--- config.mk ---
export PLATFORM = asap7
export DESIGN_NAME = conv_stream_par
export DESIGN_NICKNAME = d
export VERILOG_FILES = /design/src/rtl/conv_pkg.sv /design/src/rtl/conv_load_ctrl.sv /design/src/rtl/conv_stream_par.sv
export SDC_FILE = /design/constraint.sdc
export NUM_CORES = 2
export LEC_CHECK = 0
export ABC_AREA = 0
export BUFFER_PORTS_ARGS = -buffer_cell BUFx4_ASAP7_75t_R
export CAP_MARGIN = 40
export CELL_PAD_IN_SITES_DETAIL_PLACEMENT = 0
export CELL_PAD_IN_SITES_GLOBAL_PLACEMENT = 1
export CORE_MARGIN = 1
export CORE_UTILIZATION = 50
export CORNER = TC
export CTS_CLUSTER_SIZE = 25
export DETAILED_ROUTE_END_ITERATION = 6
export PLACE_DENSITY_LB_ADDON = 0.15
export SYNTH_ARGS = -nofsm -noshare
export SYNTH_HDL_FRONTEND = slang
export SYNTH_SLANG_ARGS = --single-unit
--- constraint.sdc ---
# times in ps, capacitances in fF
create_clock -name clk -period 2470 [get_ports clk]
set_clock_uncertainty 20 [all_clocks]
set_input_delay 123.5 -clock clk [delete_from_list [all_inputs] [get_ports clk]]
set_output_delay 123.5 -clock clk [all_outputs]
set_load 0.5 [all_outputs]
--- src/rtl/conv_pkg.sv ---
// Shared types and width helpers for the streaming parallel-lane convolution block.
package conv_pkg;

  typedef enum logic [1:0] {
    ST_LOAD    = 2'd0,
    ST_COMPUTE = 2'd1,
    ST_OUTPUT  = 2'd2
  } conv_state_t;

  // Accumulator width that cannot overflow for f_size signed products.
  function automatic int acc_w(input int x_w, input int f_w, input int f_size);
    return x_w + f_w + $clog2(f_size);
  endfunction

  function automatic int addr_w(input int depth);
    return (depth <= 1) ? 1 : $clog2(depth);
  endfunction

endpackage

--- src/rtl/conv_load_ctrl.sv ---
// Per-stream load controller: write counter, full flag and ready for one memory.
module conv_load_ctrl
  import conv_pkg::*;
#(
  parameter int DEPTH = 8,
  parameter int AW    = addr_w(DEPTH)
) (
  input  logic          clk,
  input  logic          reset,
  input  logic          i_en,
  input  logic          i_valid,
  input  logic          i_clear,
  output logic          o_ready,
  output logic          o_we,
  output logic          o_full,
  output logic [AW-1:0] o_addr
);

  logic [AW-1:0] r_cnt;
  logic          r_full;

  assign o_ready = i_en & ~r_full;
  assign o_we    = o_ready & i_valid;
  assign o_full  = r_full;
  assign o_addr  = r_cnt;

  always_ff @(posedge clk) begin
    if (reset || i_clear) begin
      r_cnt  <= '0;
      r_full <= 1'b0;
    end else if (o_we) begin
      if (r_cnt == AW'(DEPTH - 1)) begin
        r_cnt  <= '0;
        r_full <= 1'b1;
      end else begin
        r_cnt <= r_cnt + AW'(1);
      end
    end
  end

endmodule

--- src/rtl/conv_stream_par.sv ---
// Streaming 1-D valid convolution: loads X and F into register memories, then
// computes each output over F_SIZE/LANES cycles and streams it out with a handshake.
module conv_stream_par
  import conv_pkg::*;
#(
  parameter int X_W     = 8,
  parameter int F_W     = 8,
  parameter int X_SIZE  = 128,
  parameter int F_SIZE  = 32,
  parameter int LANES   = 4,
  parameter int OUT_W   = 21,
  parameter int RELU_EN = 0
) (
  input  logic             clk,
  input  logic             reset,
  input  logic             s_valid_x,
  output logic             s_ready_x,
  input  logic [X_W-1:0]   s_data_x,
  input  logic             s_valid_f,
  output logic             s_ready_f,
  input  logic [F_W-1:0]   s_data_f,
  input  logic             keep_f,
  output logic             m_valid_y,
  input  logic             m_ready_y,
  output logic [OUT_W-1:0] m_data_y,
  output logic             busy
);

  localparam int ACC_W = acc_w(X_W, F_W, F_SIZE);
  localparam int PW    = X_W + F_W;
  localparam int STEPS = F_SIZE / LANES;
  localparam int NOUT  = X_SIZE - F_SIZE + 1;
  localparam int XAW   = addr_w(X_SIZE);
  localparam int FAW   = addr_w(F_SIZE);
  localparam int SW    = addr_w(STEPS);
  localparam int NW    = addr_w(NOUT);
  localparam int EW    = ((ACC_W > OUT_W) ? ACC_W : OUT_W) + 1;
  localparam logic signed [EW-1:0] OMAX = {{(EW - OUT_W + 1){1'b0}}, {(OUT_W - 1){1'b1}}};
  localparam logic signed [EW-1:0] OMIN = {{(EW - OUT_W + 1){1'b1}}, {(OUT_W - 1){1'b0}}};

  generate
    if (F_SIZE % LANES != 0) begin : g_bad_lanes
      $error("conv_stream_par: LANES must divide F_SIZE");
    end
    if (F_SIZE > X_SIZE) begin : g_bad_size
      $error("conv_stream_par: F_SIZE must not exceed X_SIZE");
    end
  endgenerate

  conv_state_t r_state, w_state_nxt;

  logic           w_in_load, w_we_x, w_we_f, w_full_x, w_full_f;
  logic           w_clr_x, w_clr_f, w_last_step, w_last_out;
  logic [XAW-1:0] w_waddr_x;
  logic [FAW-1:0] w_waddr_f;

  logic [X_W-1:0] r_xmem [X_SIZE];
  logic [F_W-1:0] r_fmem [F_SIZE];

  logic [NW-1:0]           r_n;
  logic [SW-1:0]           r_step;
  logic signed [ACC_W-1:0] r_acc, w_part, w_sum;
  logic signed [PW-1:0]    w_prod [LANES];
  logic signed [EW-1:0]    w_ext;
  logic [OUT_W-1:0]        w_sat, r_y;

  assign w_in_load = (r_state == ST_LOAD);

  conv_load_ctrl #(.DEPTH(X_SIZE), .AW(XAW)) u_load_x (
    .clk     (clk),
    .reset   (reset),
    .i_en    (w_in_load),
    .i_valid (s_valid_x),
    .i_clear (w_clr_x),
    .o_ready (s_ready_x),
    .o_we    (w_we_x),
    .o_full  (w_full_x),
    .o_addr  (w_waddr_x)
  );

  conv_load_ctrl #(.DEPTH(F_SIZE), .AW(FAW)) u_load_f (
    .clk     (clk),
    .reset   (reset),
    .i_en    (w_in_load),
    .i_valid (s_valid_f),
    .i_clear (w_clr_f),
    .o_ready (s_ready_f),
    .o_we    (w_we_f),
    .o_full  (w_full_f),
    .o_addr  (w_waddr_f)
  );

  always_ff @(posedge clk) begin
    if (w_we_x) r_xmem[w_waddr_x] <= s_data_x;
    if (w_we_f) r_fmem[w_waddr_f] <= s_data_f;
  end

  // Lane l of step s reads x[n + s*LANES + l] and f[s*LANES + l].
  always_comb begin
    w_part = '0;
    for (int unsigned lane = 0; lane < LANES; lane++) begin
      w_prod[lane] = $signed(r_xmem[XAW'(32'(r_n) + 32'(r_step) * LANES + lane)]) *
                     $signed(r_fmem[FAW'(32'(r_step) * LANES + lane)]);
      w_part = w_part + ACC_W'(w_prod[lane]);
    end
  end

  assign w_sum = (r_step == '0) ? w_part : r_acc + w_part;

  always_comb begin
    w_ext = EW'(w_sum);
    if (RELU_EN != 0 && w_ext[EW-1]) w_sat = '0;
    else if (w_ext > OMAX)           w_sat = OMAX[OUT_W-1:0];
    else if (w_ext < OMIN)           w_sat = OMIN[OUT_W-1:0];
    else                             w_sat = w_ext[OUT_W-1:0];
  end

  assign w_last_step = (r_step == SW'(STEPS - 1));
  assign w_last_out  = (r_n == NW'(NOUT - 1));

  always_ff @(posedge clk) begin
    if (reset) r_state <= ST_LOAD;
    else       r_state <= w_state_nxt;
  end

  always_comb begin
    w_state_nxt = r_state;
    w_clr_x     = 1'b0;
    w_clr_f     = 1'b0;
    case (r_state)
      ST_LOAD:    if (w_full_x && w_full_f) w_state_nxt = ST_COMPUTE;
      ST_COMPUTE: if (w_last_step) w_state_nxt = ST_OUTPUT;
      ST_OUTPUT: begin
        if (m_ready_y) begin
          if (w_last_out) begin
            w_state_nxt = ST_LOAD;
            w_clr_x     = 1'b1;
            w_clr_f     = ~keep_f;
          end else begin
            w_state_nxt = ST_COMPUTE;
          end
        end
      end
      default:    w_state_nxt = ST_LOAD;
    endcase
  end

  always_ff @(posedge clk) begin
    if (reset) begin
      r_n    <= '0;
      r_step <= '0;
      r_acc  <= '0;
      r_y    <= '0;
    end else begin
      case (r_state)
        ST_COMPUTE: begin
          r_acc <= w_sum;
          if (w_last_step) begin
            r_step <= '0;
            r_y    <= w_sat;
          end else begin
            r_step <= r_step + SW'(1);
          end
        end
        ST_OUTPUT: begin
          if (m_ready_y) r_n <= w_last_out ? '0 : r_n + NW'(1);
        end
        default: ;
      endcase
    end
  end

  assign m_valid_y = (r_state == ST_OUTPUT);
  assign m_data_y  = r_y;
  assign busy      = (r_state != ST_LOAD);

endmodule

==> impl_metrics.ini <==
[placed_design]
place_ws_ps = 459
dp_hpwl_mm = 33.6
io_buffers = 46
place.gp.congestion = 0.652

[synthesis]
ys.flop_type = DFFHQNx1
ys_seq_area_share_pct = 26.6
synth_top_area_share_pct = 26.6
synth-async-reset-ratio_pct = 0
yosysTopAreaCell = DFFHQNx1
postSynthAreaPerCell_um2 = 0.114
syn-num-nets = 13300
netlist_instances = 13000
synth.distinct_cells = 49
synth_seq_cells = 1351
synthTopCellsByArea = DFFHQNx1, AO21x1, OA211x2, NOR2x1, AND2x2
synth_area_um2 = 1480
yosysWarnings = 1

[layout]
post-route-util_pct = 50.2
final_cell_mix = AO21x1, DFFHQNx1, NOR2x1
final.fill_count = 15500
n_antenna_cell = 0
multi_input_area_um2 = 954
syn_to_final_growth_pct = 0.145
nets = 12300
seq_area_um2 = 394
layout-drive-gt1-share_pct = 31.1
final_common_cell = AO21x1

[drt]
vias = 119000
ant_nets = 0
top_layer_used = M7
dr.pass1.iters = 7
first_iter_violations = 3214
drc = 0
dr_wl_m3_mm = 23.6
via_per_inst = 9.39
wl_m4_mm = 6.98
wl_m2_mm = 16.7
post_drt_wl_per_cell_um = 3.89
wirelength_mm = 49.4

[worst_setup_path]
slowest_delay_ps = 144
crit_path_end_kind = flop
reg2reg_to = r_acc[20]
required_ps = 2565
critPathKind = reg -> reg
crit_path_frequent_cell = FAx1
worstPathMaxFanout = 122
rr_startpoint = r_step[0]
rr_worst_depth = 40
cp_slowest_cell = FAx1
r2r_setup_slack_ps = 358
cp.arrival_ps = 2207
startpoint = r_step[0]
worstSetupStartpointType = flop
crit_path_end = r_acc[20]

[floorplan]
dieArea_um2 = 3180
die_h_um = 56.4
initial_utilization_pct = 50.2
die_width_um = 56.4
num_rows = 201
core_area_um2 = 2950
num_io_pins = 47

[cts]
path_clk_slew_ps = 17
h-tree-depth = 3
clock_path_buffers = 4
cts_tree = done
cts_buffers = 85
cts_root_buf = BUFx16f
cts_setup_buffers = 0
clk_latency_ps = 127
holdBufCountCts = 1
cts.sinks = 1351
cts.repair.resized = 0

[grt]
grt_max_degree = 186
overflow = 0
grt_first_pass_wirelength_mm = 67.7
grt_usage_pct = 17.8
grt_pass1_vias = 98500

[timing]
setup_ws_ps = 358
hold_viol = 0
slew_headroom_pct = -14.7
worst_slew_pin_slew_ps = 367
period_minus_slack_ps = 2112
hold_slack_ps = 32.2
fin_setup_tns_ps = 0
rsz0062_at_grt = no
drv_slew = 183
finalSetupViolCount = 0
clock.fmax_ghz = 0.474
fin_crit_sh_pct = 85.5

[hold_path]
min_from = m_ready_y
hold_class = in -> reg

[job]
drv_cap = 0

[status]
status = complete, but fails checks
violations = slew limit
## state kept, by name (all words and copies together), names as in the netlist, named ones only
name             cells
r_xmem            1024
r_fmem             256
m_data_y            21
r_acc               21
r_n                  7
u_load_x.o_addr      7
u_load_f.o_addr      5
r_step               3
r_state              2
u_load_f.o_full      1
u_load_x.o_full      1
## synthesized netlist by cell type (44+ instances only)
master / instances
OA21x2: 358
NAND2x1: 710
DFFHQNx1: 1351
BUFx2: 1190
AO221x1: 57
XOR2x2: 68
OA211x2: 1138
FAx1: 274
OR3x1: 520
NOR2x1: 1255
AND2x2: 999
XNOR2x2: 186
AO21x1: 2153
AOI21x1: 151
INVx1: 955
AND3x1: 489
OA22x2: 44
OAI21x1: 130
OR2x2: 500
## worst max-delay path: cells and delay by family (launching register included)
kind / cells / cell delay, ps
adders and majority gates: 8 / 513
xor gates and xnor gates: 3 / 305
buffers and inverters: 10 / 339
DFF: 1 / 49
AOI/OAI and AO/OA: 10 / 409
and+or+nand+nor: 9 / 320
## area by class of cell
type	count	area share, %
inverters	955	2.83
clock inverters	26	0.229
well taps	605	1.19
flip-flops and latches	1351	26.6
repair buffers	193	1.63
multi-input cells	9444	64.4
clock buffers	122	3.08
## logic make-up after synthesis
kind of cell,Yosys count,synth area share (%)
xor+xnor,259,2.81
fa+ha+maj,314,4.14
compound gates,4271,30.0
flops,1351,26.6
buf+inv,2167,8.83
simple gates,4600,27.5
## metrics by stage
stage / instances / cell area [um^2]
2_1_floorplan: 13000 / 1480
3_3_place_gp: 12500 / 1430
3_5_place_dp: 12500 / 1430
4_1_cts: 12700 / 1480
5_1_grt: 12700 / 1480
6_report: 12700 / 1480
## worst min-delay path by stage
| stage | end | slack (ps) | cells after the start |
|---|---|---|---|
| floorplan | m_data_y[4] | 30 | 1 |
| global placement | m_data_y[2] | 32 | 1 |
| detailed placement | m_data_y[2] | 32 | 1 |
| CTS | r_acc[1] | 15 | 3 |
| global route | r_fmem[15][6] | 27 | 2 |
| finish | r_state[1] | 32 | 4 |
## routing by layer
metal  track usage [%]  up-vias
M1                   -    41600
M2                39.1    66800
M3                36.1     9704
M4                7.28      987
M5                4.45       64
M6               0.216       19
M7               0.205        -
Power is not shown: default switching activity piles up to over one toggle a cycle in this logic, so the estimate is an artifact.
